--- src/rtl/order_pkg.sv ---
// Shared types and default widths for the order gate slice.
// Latency: n/a (types only).
// Backpressure: n/a (types only).
package order_pkg;

  localparam int DEF_PRICE_W = 8;
  localparam int DEF_QTY_W   = 8;
  localparam int DEF_POS_W   = 16;

  typedef enum logic {
    SIDE_BUY  = 1'b0,
    SIDE_SELL = 1'b1
  } side_e;

  typedef enum logic [1:0] {
    IDLE     = 2'd0,
    HOLD     = 2'd1,
    COOLDOWN = 2'd2
  } og_state_e;

  typedef logic [DEF_PRICE_W-1:0]      price_t;
  typedef logic [DEF_QTY_W-1:0]        qty_t;
  typedef logic signed [DEF_POS_W-1:0] pos_t;

endpackage

--- src/rtl/order_gate_token_bucket.sv ---
// Token bucket: free-running refill counter adds one token every REFILL_CYC cycles.
// Latency: consume/refill take effect on the next clk edge.
// Backpressure: none; caller must only consume when tokens_avail is high.
// Ports: clk, reset (async, active-high), consume (take one token),
//        tokens_avail (bucket non-empty), tokens (current fill level).
module token_bucket #(
  parameter int TOKENS_MAX = 4,
  parameter int REFILL_CYC = 64,
  localparam int TOK_W     = $clog2(TOKENS_MAX + 1),
  localparam int CNT_W     = $clog2(REFILL_CYC + 1)
) (
  input  logic             clk,
  input  logic             reset,
  input  logic             consume,
  output logic             tokens_avail,
  output logic [TOK_W-1:0] tokens
);

  logic [CNT_W-1:0] refill_cnt;
  logic             refill;

  assign refill       = (refill_cnt == CNT_W'(REFILL_CYC - 1));
  assign tokens_avail = (tokens != '0);

  always_ff @(posedge clk or posedge reset) begin
    if (reset) begin
      refill_cnt <= '0;
      tokens     <= TOK_W'(TOKENS_MAX);
    end else begin
      refill_cnt <= refill ? '0 : refill_cnt + 1'b1;
      // A refill and a consume in the same cycle cancel out.
      if (refill && !consume) begin
        if (tokens != TOK_W'(TOKENS_MAX)) tokens <= tokens + 1'b1;
      end else if (consume && !refill) begin
        tokens <= tokens - 1'b1;
      end
    end
  end

endmodule

--- src/rtl/order_gate.sv ---
// Order gate: turns buy/sell level edges into rate/position-limited priced orders.
// Latency: order valid one cycle after the request edge; fills update position next edge.
// Backpressure: order held stable while ord_ready is low; new requests dropped while busy.
// Ports: clk, reset (async, active-high); buy_order/sell_order levels with bid/ask prices;
//        ord_valid/ord_ready handshake with ord_side/ord_price/ord_qty payload;
//        fill_valid/fill_side/fill_qty fill reports; position (signed), pos_err (sticky).
// Option: define ORDER_GATE_REJECT_CNT_EN to add the rej_cnt dropped-request counter output.
module order_gate
  import order_pkg::*;
#(
  parameter int PRICE_W    = DEF_PRICE_W,
  parameter int QTY_W      = DEF_QTY_W,
  parameter int POS_W      = DEF_POS_W,
  parameter int ORDER_QTY  = 1,
  parameter int POS_LIMIT  = 100,
  parameter int TOKENS_MAX = 4,
  parameter int REFILL_CYC = 64,
  parameter int MIN_GAP    = 8
) (
  input  logic               clk,
  input  logic               reset,
  input  logic               buy_order,
  input  logic               sell_order,
  input  logic [PRICE_W-1:0] bid_price,
  input  logic [PRICE_W-1:0] ask_price,
  output logic               ord_valid,
  input  logic               ord_ready,
  output logic               ord_side,
  output logic [PRICE_W-1:0] ord_price,
  output logic [QTY_W-1:0]   ord_qty,
  input  logic               fill_valid,
  input  logic               fill_side,
  input  logic [QTY_W-1:0]   fill_qty,
  output logic [POS_W-1:0]   position,
  output logic               pos_err
`ifdef ORDER_GATE_REJECT_CNT_EN
  ,
  output logic [15:0]        rej_cnt
`endif
);

  localparam int GAP_W = $clog2(MIN_GAP + 1);
  localparam int TOK_W = $clog2(TOKENS_MAX + 1);

  // One extra bit so limit checks and fill sums cannot wrap before saturation.
  typedef logic signed [POS_W:0] wide_t;
  localparam wide_t LIM_P   = wide_t'(POS_LIMIT);
  localparam wide_t LIM_N   = -LIM_P;
  localparam wide_t ORD_Q   = wide_t'(ORDER_QTY);
  localparam wide_t POS_MAX = wide_t'((2 ** (POS_W - 1)) - 1);
  localparam wide_t POS_MIN = -POS_MAX - wide_t'(1);

  og_state_e        state, state_nxt;
  logic [GAP_W-1:0] gap_cnt;
  logic             buy_q, sell_q;
  logic             buy_rise, sell_rise, request, any_rise, accept, limit_ok;
  side_e            req_side;
  logic             tokens_avail;
  logic [TOK_W-1:0] tokens;
  wide_t            pos_ext, pend_buy, pend_sell, fill_ext, pos_sum;

  token_bucket #(
    .TOKENS_MAX(TOKENS_MAX),
    .REFILL_CYC(REFILL_CYC)
  ) u_bucket (
    .clk         (clk),
    .reset       (reset),
    .consume     (accept),
    .tokens_avail(tokens_avail),
    .tokens      (tokens)
  );

  assign buy_rise  = buy_order & ~buy_q;
  assign sell_rise = sell_order & ~sell_q;
  assign any_rise  = buy_rise | sell_rise;
  // Simultaneous edges are ambiguous and count as no request.
  assign request   = buy_rise ^ sell_rise;
  assign req_side  = sell_rise ? SIDE_SELL : SIDE_BUY;

  assign pos_ext   = wide_t'($signed(position));
  assign pend_buy  = (state == HOLD && ord_side == SIDE_BUY)  ? ORD_Q : '0;
  assign pend_sell = (state == HOLD && ord_side == SIDE_SELL) ? ORD_Q : '0;
  assign limit_ok  = (req_side == SIDE_BUY) ? ((pos_ext + pend_buy + ORD_Q) <= LIM_P)
                                            : ((pos_ext - pend_sell - ORD_Q) >= LIM_N);
  assign accept    = (state == IDLE) && request && tokens_avail && (tokens != '0) && limit_ok;

  assign ord_valid = (state == HOLD);

  always_comb begin
    state_nxt = state;
    case (state)
      IDLE:     if (accept) state_nxt = HOLD;
      HOLD:     if (ord_ready) state_nxt = COOLDOWN;
      COOLDOWN: if (gap_cnt == GAP_W'(MIN_GAP - 1)) state_nxt = IDLE;
      default:  state_nxt = IDLE;
    endcase
  end

  always_ff @(posedge clk or posedge reset) begin
    if (reset) begin
      state     <= IDLE;
      gap_cnt   <= '0;
      buy_q     <= 1'b0;
      sell_q    <= 1'b0;
      ord_side  <= 1'b0;
      ord_price <= '0;
      ord_qty   <= '0;
    end else begin
      state   <= state_nxt;
      gap_cnt <= (state == COOLDOWN) ? gap_cnt + 1'b1 : '0;
      buy_q   <= buy_order;
      sell_q  <= sell_order;
      if (accept) begin
        ord_side  <= req_side;
        ord_price <= (req_side == SIDE_SELL) ? ask_price : bid_price;
        ord_qty   <= QTY_W'(ORDER_QTY);
      end
    end
  end

  assign fill_ext = wide_t'({1'b0, fill_qty});
  assign pos_sum  = fill_side ? (pos_ext - fill_ext) : (pos_ext + fill_ext);

  always_ff @(posedge clk or posedge reset) begin
    if (reset) begin
      position <= '0;
      pos_err  <= 1'b0;
    end else if (fill_valid) begin
      if (pos_sum > POS_MAX) begin
        position <= POS_MAX[POS_W-1:0];
        pos_err  <= 1'b1;
      end else if (pos_sum < POS_MIN) begin
        position <= POS_MIN[POS_W-1:0];
        pos_err  <= 1'b1;
      end else begin
        position <= pos_sum[POS_W-1:0];
      end
    end
  end

`ifdef ORDER_GATE_REJECT_CNT_EN
  always_ff @(posedge clk or posedge reset) begin
    if (reset) begin
      rej_cnt <= '0;
    end else if (any_rise && !accept && rej_cnt != 16'hFFFF) begin
      rej_cnt <= rej_cnt + 16'd1;
    end
  end
`else
  logic unused_rise;
  assign unused_rise = any_rise;
`endif

endmodule

--- config.mk ---
export PLATFORM = ihp-sg13g2
export DESIGN_NAME = order_gate
export DESIGN_NICKNAME = d
export VERILOG_FILES = /design/src/rtl/order_pkg.sv /design/src/rtl/order_gate_token_bucket.sv /design/src/rtl/order_gate.sv
export SDC_FILE = /design/constraint.sdc
export NUM_CORES = 1
export LEC_CHECK = 0
export BUFFER_PORTS_ARGS = -buffer_cell sg13g2_buf_1
export CAP_MARGIN = 20
export CORE_UTILIZATION = 50
export CTS_BUF_LIST = sg13g2_buf_4
export DETAILED_ROUTE_END_ITERATION = 7
export PLACE_DENSITY = 0.81
export SETUP_SLACK_MARGIN = 0.4
export SYNTH_ARGS = -nofsm -noshare
export SYNTH_HDL_FRONTEND = slang
export SYNTH_SLANG_ARGS = --single-unit
--- constraint.sdc ---
create_clock -name clk -period 2.7 [get_ports clk]
set_clock_uncertainty 0.1 [all_clocks]
set_input_delay 0.27 -clock clk [delete_from_list [all_inputs] [get_ports clk]]
set_output_delay 0.27 -clock clk [all_outputs]
set_load 0.05 [all_outputs]
==> flow_summary.json, run 1 <==
{
  "ant_nets": 0,
  "setup_tns_ns": 0,
  "syn_to_final_growth_pct": 6.81,
  "hold_viol_final": 0,
  "chipHeight_um": 147,
  "grt_max_degree": 9,
  "vdd_drop_max_v": 0.00398,
  "dpl_worst_slack_ns": 0.252,
  "hold_slack_ns": 0.0363,
  "grt_pass1_wl_um": 18600,
  "worstPathArrival_ns": 2.13,
  "fillers": 705,
  "dp_hpwl_um": 9350,
  "grt_use_total_pct": 7.36,
  "setup_slack_ns": 0.569,
  "routed_via_density": 6.07,
  "max-clock-path-buffers": 2,
  "yosysMostFrequentCell": "o21ai_1",
  "nWellTaps": 0,
  "slew_headroom_pct": 88.2,
  "yosysWarnings": 1,
  "drt-metal2-wl_um": 6320,
  "num_vias": 3215,
  "rsz0062_at_grt": "no",
  "start_kind": "primary input",
  "std_cell_rows": 29,
  "io_pins": 66,
  "antenna_found_initial": 0,
  "start_util_pct": 51.3,
  "drt_first_iter_violations": 211,
  "drcViolationCount": 0,
  "die_w_um": 147,
  "cts_setup_buffers": 0,
  "postCtsHoldBufs": 0,
  "worstSetupPathType": "in2reg",
  "critical_path.cell_chain": "buf_1 -> buf_1 -> nor2_1 -> o21ai_1 -> nand4_1 -> a221oi_1 -> o21ai_1 -> nand4_1 -> buf_1 -> buf_1 -> a22oi_1 -> or4_1 -> nand3_1",
  "grt-ovfl-total": 0,
  "status": "finished clean",
  "wl_metal4_um": 473,
  "numClockSinks": 45,
  "clockRootBuffer": "buf_4",
  "yosys_register_bits": 45,
  "die-area_mm2": 0.0216,
  "avgSynthCellArea_um2": 13.6,
  "synth_area_mm2": 0.00627,
  "worst_pin_slew_ns": 0.297,
  "ys_types": 35,
  "path_clk_slew_ns": 0.04,
  "critPathMaxFanout": 8,
  "drtPass1Iterations": 4,
  "p_leak_nw": 371,
  "insertion_delay_ns": 0.23,
  "netlist.area_leader.share_pct": 35.2,
  "top_layer_used": "Metal4",
  "ys_top_cells_by_area": "dfrbpq_1 35%, o21ai_1 8.4%, nand2_1 5.0%",
  "cpMaxStageDelayCell": "a221oi_1",
  "postSynthCellCount": 459,
  "drive_gt1_share_pct": 3.96,
  "fin_nets": 560,
  "final_max_slew_viol_count": 0,
  "post_dp_cell_area_mm2": 0.00650,
  "synthFlopType": "dfrbpq_1",
  "grt_pass1_vias": 3024,
  "power_density_mw_per_mm2": 419,
  "ctsResizeCount": 0,
  "final.min_clock_period_ns": 2.13,
  "drv_fanout": 0,
  "synth_commonest_cells": "58 x o21ai_1, 45 x dfrbpq_1, 43 x nand2_1",
  "hp-class": "in2reg",
  "htree_levels": 3,
  "drt-total-wl_um": 11600,
  "utilization_pct": 54.8,
  "wl_per_cell_um": 21.9,
  "final_cell_area_mm2": 0.00669,
  "slowest_delay_ns": 0.30,
  "path_common_cell": "buf_1",
  "finalSetupViolCount": 0,
  "yosysSeqAreaShare_pct": 35.2,
  "core_area_mm2": 0.0122,
  "antenna_cells": 0,
  "cts_tree": "done",
  "yosysTopAreaCell": "dfrbpq_1",
  "fin_crit_sh_pct": 78.9,
  "port_buffers": 58,
  "wl_metal3_um": 4790,
  "drv_cap": 0,
  "cts_made_buffers": 9,
  "worst_ep_required_time_ns": 2.70,
  "max_freq_mhz": 469,
  "place_congestion": 0.479,
  "critPathCaptureType": "flip-flop"
}
[final timing paths]
check	from	end	slack [ns]	cells past startpoint
max	fill_qty[0]	position[10]	0.57	13
min	sell_order	sell_q	0.04	1
max reg2reg	position[5]	position[11]	0.69	11
min in group asynchronous	reset	pos_err	0.28	2
max in group asynchronous	reset	ord_price[0]	1.67	4
min reg2reg	u_bucket.refill_cnt[0]	u_bucket.refill_cnt[0]	0.17	1
[routing by layer]
metal / up-vias / global-route usage [%]
Metal2: 1391 / 19.6
Metal1: 1737 / -
Metal3: 87 / 10.8
Metal4: 0 / 0.129
Metal5: - / 0
[where the power goes]
part | total (mW) | switching [mW] | internal [mW]
logic | 1.22 | 0.791 | 0.429
registers | 1.31 | 0.145 | 1.17
clock network | 0.270 | 0.144 | 0.126
total | 2.80 | 1.08 | 1.72
[cells in the final DEF (no fill, tap or decap), types with 10 or more instances in the layout]
cell type   n
buf_1      97
o21ai_1    58
dfrbpq_1   45
nand2_1    43
nor2_1     39
inv_1      26
a21oi_1    25
nor2b_1    17
nand3_1    15
nand2b_1   15
and2_1     13
xnor2_1    12
nand4_1    10
xor2_1     10
nor3_1     10
a21o_1     10
[cell families (layout without fill, tap and decap cells)]
kind of cell           count (synthesis)  count (layout)  share of synthesized area, %
multiplexers                           7               7                          2.03
XOR/XNOR                              22              22                          5.10
other                                  1               7                         0.116
flip-flops                            45              45                          35.2
AND/OR/NAND/NOR                      205             205                          30.3
AO/OA/AOI/OAI                        110             110                          17.5
buffers and inverters                 69             134                          9.76
[critical path: cells and delay by family]
| family | cells | cell delay [ns] |
|---|---|---|
| AND/OR/NAND/NOR | 5 | 0.61 |
| AO/OA/AOI/OAI | 4 | 0.66 |
| buffers and inverters | 4 | 0.58 |
[flip-flops by register name, indices dropped and copies added (netlist names)]
register and count:
position 16, ord_side 1, pos_err 1, state 2, ord_price 8, gap_cnt 4
u_bucket.tokens 3, sell_q 1, buy_q 1, u_bucket.refill_cnt 7, ord_qty 1
[stage by stage]
stage	power (mW)	instances
after global placement	2.50	513
after global routing	2.99	530
after floorplan	2.29	465
after CTS	2.81	525
after detailed placement	2.53	513
final	2.80	530
[area by class of cell]
class	instances	area [um2]	area share, %
inverter	23	125	1.87
clock inverter	3	16.3	0.244
clock buffer	9	131	1.95
sequential	45	2200	32.9
multi-input combinational	344	3440	51.4
tie	7	50.8	0.759
timing repair buffer	99	722	10.8
No activity file was read; power rests on OpenSTA's default activity.
==> run 2: changes to the inputs <==
- clock period: 2.7 -> 2.1 ns (I/O delays scaled with it)
==> run 2 against run 1 <==
Sequential cell count is the same; critical path depth grew 1; sequential share of layout area shrank 3.9 points; first-iteration DRC count grew 24%; worst hold slack lost 0.00059 ns; via count grew 15%; final cell count grew 15%; sequential power grew 30%; clock power grew 34%; critical endpoint is now position[13].
==> flow_summary.json, run 2 (synthesis gave the netlist of run 1 again) <==
{
  "status": "finished clean",
  "p_leak_nw": 330,
  "port_buffers": 58,
  "max_freq_mhz": 553,
  "path_common_cell": "buf_2",
  "dpl_worst_slack_ns": -0.0398,
  "largest_reg_flops": 16,
  "drt_first_iter_violations": 261,
  "slowest_delay_ns": 0.28,
  "drv_fanout": 0,
  "nWellTaps": 0,
  "place_congestion": 0.484,
  "multi_input_area_mm2": 0.00353,
  "drcViolationCount": 0,
  "hold_end": "state[0]",
  "cts_tree": "done",
  "final.min_clock_period_ns": 1.81,
  "insertion_delay_ns": 0.23,
  "finalSetupViolCount": 0,
  "dp_cells": 532,
  "worstPathArrival_ns": 1.83,
  "syn_to_final_growth_pct": 22.3,
  "power_density_mw_per_mm2": 526,
  "worst_pin_slew_ns": 0.287,
  "setup_tns_ns": 0,
  "grt_use_total_pct": 8.14,
  "routed_via_density": 6.11,
  "layout_commonest_cell": "buf_1",
  "regToRegEndpoint": "position[13]",
  "critPathLaunch": "fill_qty[3]",
  "worstRegToRegCells": 12,
  "fillers": 634,
  "min-delay-start": "ord_ready",
  "drive_gt1_share_pct": 14.7,
  "max-clock-path-buffers": 2,
  "vdd_drop_max_v": 0.00612,
  "wl_per_cell_um": 22.6,
  "start_util_pct": 51.3,
  "utilization_pct": 62.8,
  "std_cell_rows": 29,
  "grt_pass1_vias": 3517,
  "largest_register": "position",
  "die-area_mm2": 0.0216,
  "final_cell_mix": "131 x buf_1, 58 x o21ai_1, 40 x nand2_1, 37 x nor2_1, 34 x dfrbpq_1",
  "die_w_um": 147,
  "htree_levels": 3,
  "grt-ovfl-total": 0,
  "antenna_found_initial": 0,
  "clockRootBuffer": "buf_4",
  "num_vias": 3707,
  "ff_latch_area_mm2": 0.00222,
  "grt_max_degree": 9,
  "hp-class": "in2reg",
  "worst_ep_required_time_ns": 2.12,
  "hold_viol_final": 0,
  "drt-total-wl_um": 13700,
  "worstSetupPathType": "in2reg",
  "critPathCaptureType": "flip-flop",
  "critPathMaxFanout": 6,
  "rsz0062_at_grt": "yes",
  "path_delay_family": "simple AND/OR/NAND/NOR gates",
  "cts_made_buffers": 9,
  "io_pins": 66,
  "hold_depth": 2,
  "chipHeight_um": 147,
  "antenna_cells": 0,
  "drtPass1Iterations": 4,
  "grt_pass1_wl_um": 21000,
  "slew_headroom_pct": 88.5,
  "dp_hpwl_um": 9570,
  "ant_nets": 0,
  "cpMaxStageDelayCell": "or4_1",
  "r2r-start": "position[0]",
  "start_kind": "primary input",
  "core_area_mm2": 0.0122,
  "final_max_slew_viol_count": 0,
  "numClockSinks": 45,
  "critical_path.cell_chain": "buf_16 -> or4_1 -> buf_2 -> o21ai_1 -> a221oi_1 -> buf_2 -> and3_1 -> o21ai_1 -> nand4_1 -> buf_2 -> buf_2 -> a22oi_1 -> mux2_1 -> nor2_1",
  "fin_nets": 635,
  "path_clk_slew_ns": 0.05,
  "hold_slack_ns": 0.0357,
  "drv_cap": 0,
  "critPathBufInv": 5,
  "setup_slack_ns": 0.290,
  "reg_top3": "position x16, ord_price x8, u_bucket.refill_cnt x7",
  "r2r_slack_ns": 0.33,
  "fin_crit_sh_pct": 86.2,
  "instances_no_fill": 607
}
[run 2: changes by cell type in the layout (fill, tap and decap cells not counted), moves of 3 or more]
| cell | change |
|---|---|
| a21oi_2 | +5 |
| a21oi_1 | -5 |
| buf_8 | +9 |
| buf_4 | +3 |
| buf_2 | +25 |
| nand2_2 | +3 |
| buf_1 | +34 |
| dfrbpq_2 | +11 |
| nor3_2 | +3 |
| nor3_1 | -3 |
| dfrbpq_1 | -11 |
| nand2_1 | -3 |
[run 2: worst max path at each step]
stage                         to  cells after the start
floorplan            position[6]                     13
global placement     position[7]                     13
detailed placement  position[10]                     12
CTS                  position[2]                     13
global route        position[10]                     12
finish              position[13]                     14
[run 2: through the flow]
stage	power, mW	area [um2]
after floorplan	2.97	6340
after global placement	3.26	6690
after global routing	4.26	7660
final	4.03	7660
after detailed placement	3.31	6690
after CTS	3.83	7320
[run 2: what timing repair did]
| action | CTS | global route |
|---|---|---|
| pin swaps | 27 | 34 |
| setup buffers | 36 | 23 |
| hold buffers | 2 | 0 |
| gates resized for setup | 32 | 34 |
| endpoints found under the hold margin | 2 | 0 |
| cloned | 0 | 0 |
| endpoints found under the setup margin | 20 | 29 |
[run 2: cell type report]
class	count	share of cell area, %
sequential	45	29.0
inverter	23	1.63
clock buffer	9	1.71
multi-input combinational	344	46.0
clock inverter	5	0.355
timing repair buffer	174	20.6
tie	7	0.663
[run 2: layer usage]
metal | global-route usage, % | routed length (um) | up-vias
Metal4 | 0.257 | 937 | 2
Metal5 | 0 | 12 | -
Metal1 | - | - | 1878
Metal3 | 12.1 | 5520 | 195
Metal2 | 21.4 | 7250 | 1632
[run 2: power by group]
part	total [mW]	internal [mW]	switching, mW
Sequential	1.70	1.52	0.175
Clock	0.362	0.165	0.197
Combinational	1.97	0.792	1.18
Total	4.03	2.48	1.55
[run 2: worst register-to-register path, delay by kind of cell, from the launching register on]
| kind | cells | stage delay, ns |
|---|---|---|
| multiplexers | 1 | 0.19 |
| buffers and inverters | 4 | 0.43 |
| AND/OR/NAND/NOR | 3 | 0.31 |
| flip-flops | 1 | 0.20 |
| AO/OA/AOI/OAI | 4 | 0.42 |
==> run 3: changes to the inputs <==
- clock period: 2.1 -> 2.31 ns (I/O delays scaled with it)
==> run 3 against run 2 <==
Die area stayed put; non-clock buffer count shrank 47; combinational power fell by 20%; final area is 6.6% lower; largest cell class unchanged; largest power group unchanged.
==> flow_summary.json, run 3 (synthesis gave the netlist of run 1 again) <==
{
  "status": "finished clean",
  "place_congestion": 0.503,
  "insertion_delay_ns": 0.22,
  "r2r_slack_ns": 0.44,
  "grt_pass1_wl_um": 20300,
  "largest_reg_flops": 16,
  "grt_pass1_vias": 3328,
  "instances_no_fill": 558,
  "final.min_clock_period_ns": 1.93,
  "syn_to_final_growth_pct": 14.2,
  "drive_gt1_share_pct": 9.86,
  "nWellTaps": 0,
  "worstPathArrival_ns": 1.94,
  "chipHeight_um": 147,
  "p_leak_nw": 347,
  "die_w_um": 147,
  "core_area_mm2": 0.0122,
  "drv_cap": 0,
  "die-area_mm2": 0.0216,
  "vdd_drop_max_v": 0.0107,
  "drt_first_iter_violations": 272,
  "drt-metal2-wl_um": 7090,
  "worst_pin_slew_ns": 0.258,
  "largest_register": "position",
  "antenna_cells": 0,
  "clockRootBuffer": "buf_4",
  "io_pins": 66,
  "drt-total-wl_um": 13000,
  "p_total_mw": 3.44,
  "slew_headroom_pct": 89.7,
  "drtPass1Iterations": 4,
  "layout_commonest_cell": "buf_1",
  "r2r-start": "position[11]",
  "max_freq_mhz": 517,
  "critPathLaunch": "fill_qty[0]",
  "fin_crit_sh_pct": 83.7,
  "numClockSinks": 45,
  "crit_end": "position[5]",
  "hp-class": "in2reg",
  "rsz0062_at_grt": "yes",
  "drcViolationCount": 0,
  "top_layer_used": "Metal4",
  "htree_levels": 3,
  "reg_top3": "position x16, ord_price x8, u_bucket.refill_cnt x7",
  "dp_cells": 523,
  "num_vias": 3537,
  "hold_slack_ns": 0.0242,
  "final_max_slew_viol_count": 0,
  "final_cell_mix": "101 x buf_1, 58 x o21ai_1, 42 x dfrbpq_1, 41 x nand2_1, 36 x nor2_1",
  "start_util_pct": 51.3,
  "start_kind": "primary input",
  "dp_hpwl_um": 9990,
  "grt-ovfl-total": 0,
  "grt_use_total_pct": 7.94,
  "critPathMaxFanout": 8,
  "worstSetupPathType": "in2reg",
  "critPathCaptureType": "flip-flop",
  "fin_nets": 588,
  "worst_ep_required_time_ns": 2.32,
  "hold_viol_final": 0,
  "max-clock-path-buffers": 2,
  "cts_tree": "done",
  "path_clk_slew_ns": 0.04,
  "grt_max_degree": 9,
  "setup_tns_ns": 0,
  "antenna_found_initial": 0,
  "cts_made_buffers": 9,
  "wl_metal3_um": 5060,
  "regToRegEndpoint": "position[5]",
  "routed_via_density": 6.34,
  "power_density_mw_per_mm2": 480,
  "worstRegToRegCells": 11,
  "port_buffers": 58,
  "std_cell_rows": 29,
  "wl_metal4_um": 816,
  "finalSetupViolCount": 0,
  "ant_nets": 0,
  "drv_fanout": 0,
  "wl_per_cell_um": 23.2,
  "utilization_pct": 58.6
}
run 3: where the power goes:
part / internal [mW] / switching, mW / total, mW
Clock: 0.147 / 0.168 / 0.315
Sequential: 1.37 / 0.172 / 1.54
Combinational: 0.582 / 0.995 / 1.58
run 3: cell type report:
cell class                      count  area [um2]
Fill cell                         709        5050
Multi-Input combinational cell    344        3480
Sequential cell                    45        2210
Timing Repair Buffer              127        1140
Clock buffer                        9         131
Inverter                           23         125
Tie cell                            7        50.8
Clock inverter                      3        16.3
run 3: worst min-delay path by stage:
stage                            from                      to  slack (ns)  cells after the start
6_report                    buy_order                   buy_q        0.02                      1
5_1_grt                     buy_order                   buy_q       0.001                      1
4_1_cts                     buy_order                   buy_q        0.01                      1
3_5_place_dp   u_bucket.refill_cnt[1]  u_bucket.refill_cnt[1]        0.16                      1
3_3_place_gp   u_bucket.refill_cnt[0]  u_bucket.refill_cnt[0]        0.16                      1
2_1_floorplan  u_bucket.refill_cnt[0]  u_bucket.refill_cnt[0]        0.15                      1
run 3: through the flow:
stage                     worst slack (ns)  cell area (um2)
after floorplan                      0.403             6310
after global placement               0.147             6590
after detailed placement            0.0440             6590
after CTS                            0.422             6820
after global routing                 0.300             7150
final                                0.378             7150
run 3: metal layers:
metal | vias up | global-route usage (%)
Metal1 | 1788 | -
Metal2 | 1586 | 21.7
Metal3 | 163 | 11.1
Metal4 | 0 | 0.257
Metal5 | - | 0
run 3: worst max-delay path, cell delays in order:
cell and delay, ns:
buf_16 0.06, or4_1 0.28, buf_8 0.11, buf_1 0.07, nor2_1 0.13, a22oi_1 0.14, nand2_2 0.09, nand2b_1 0.10
a221oi_1 0.22, buf_4 0.19, buf_2 0.11, nand2b_1 0.08, a21o_1 0.11, nand2_1 0.04
run 3: timing repair:
| action | in CTS | in global routing |
|---|---|---|
| pin swaps | 5 | 19 |
| gates resized for setup | 3 | 39 |
| endpoints found under the hold margin | 1 | 0 |
| setup buffers | 6 | 16 |
| hold buffers | 1 | 0 |
| setup endpoints to repair | 15 | 26 |
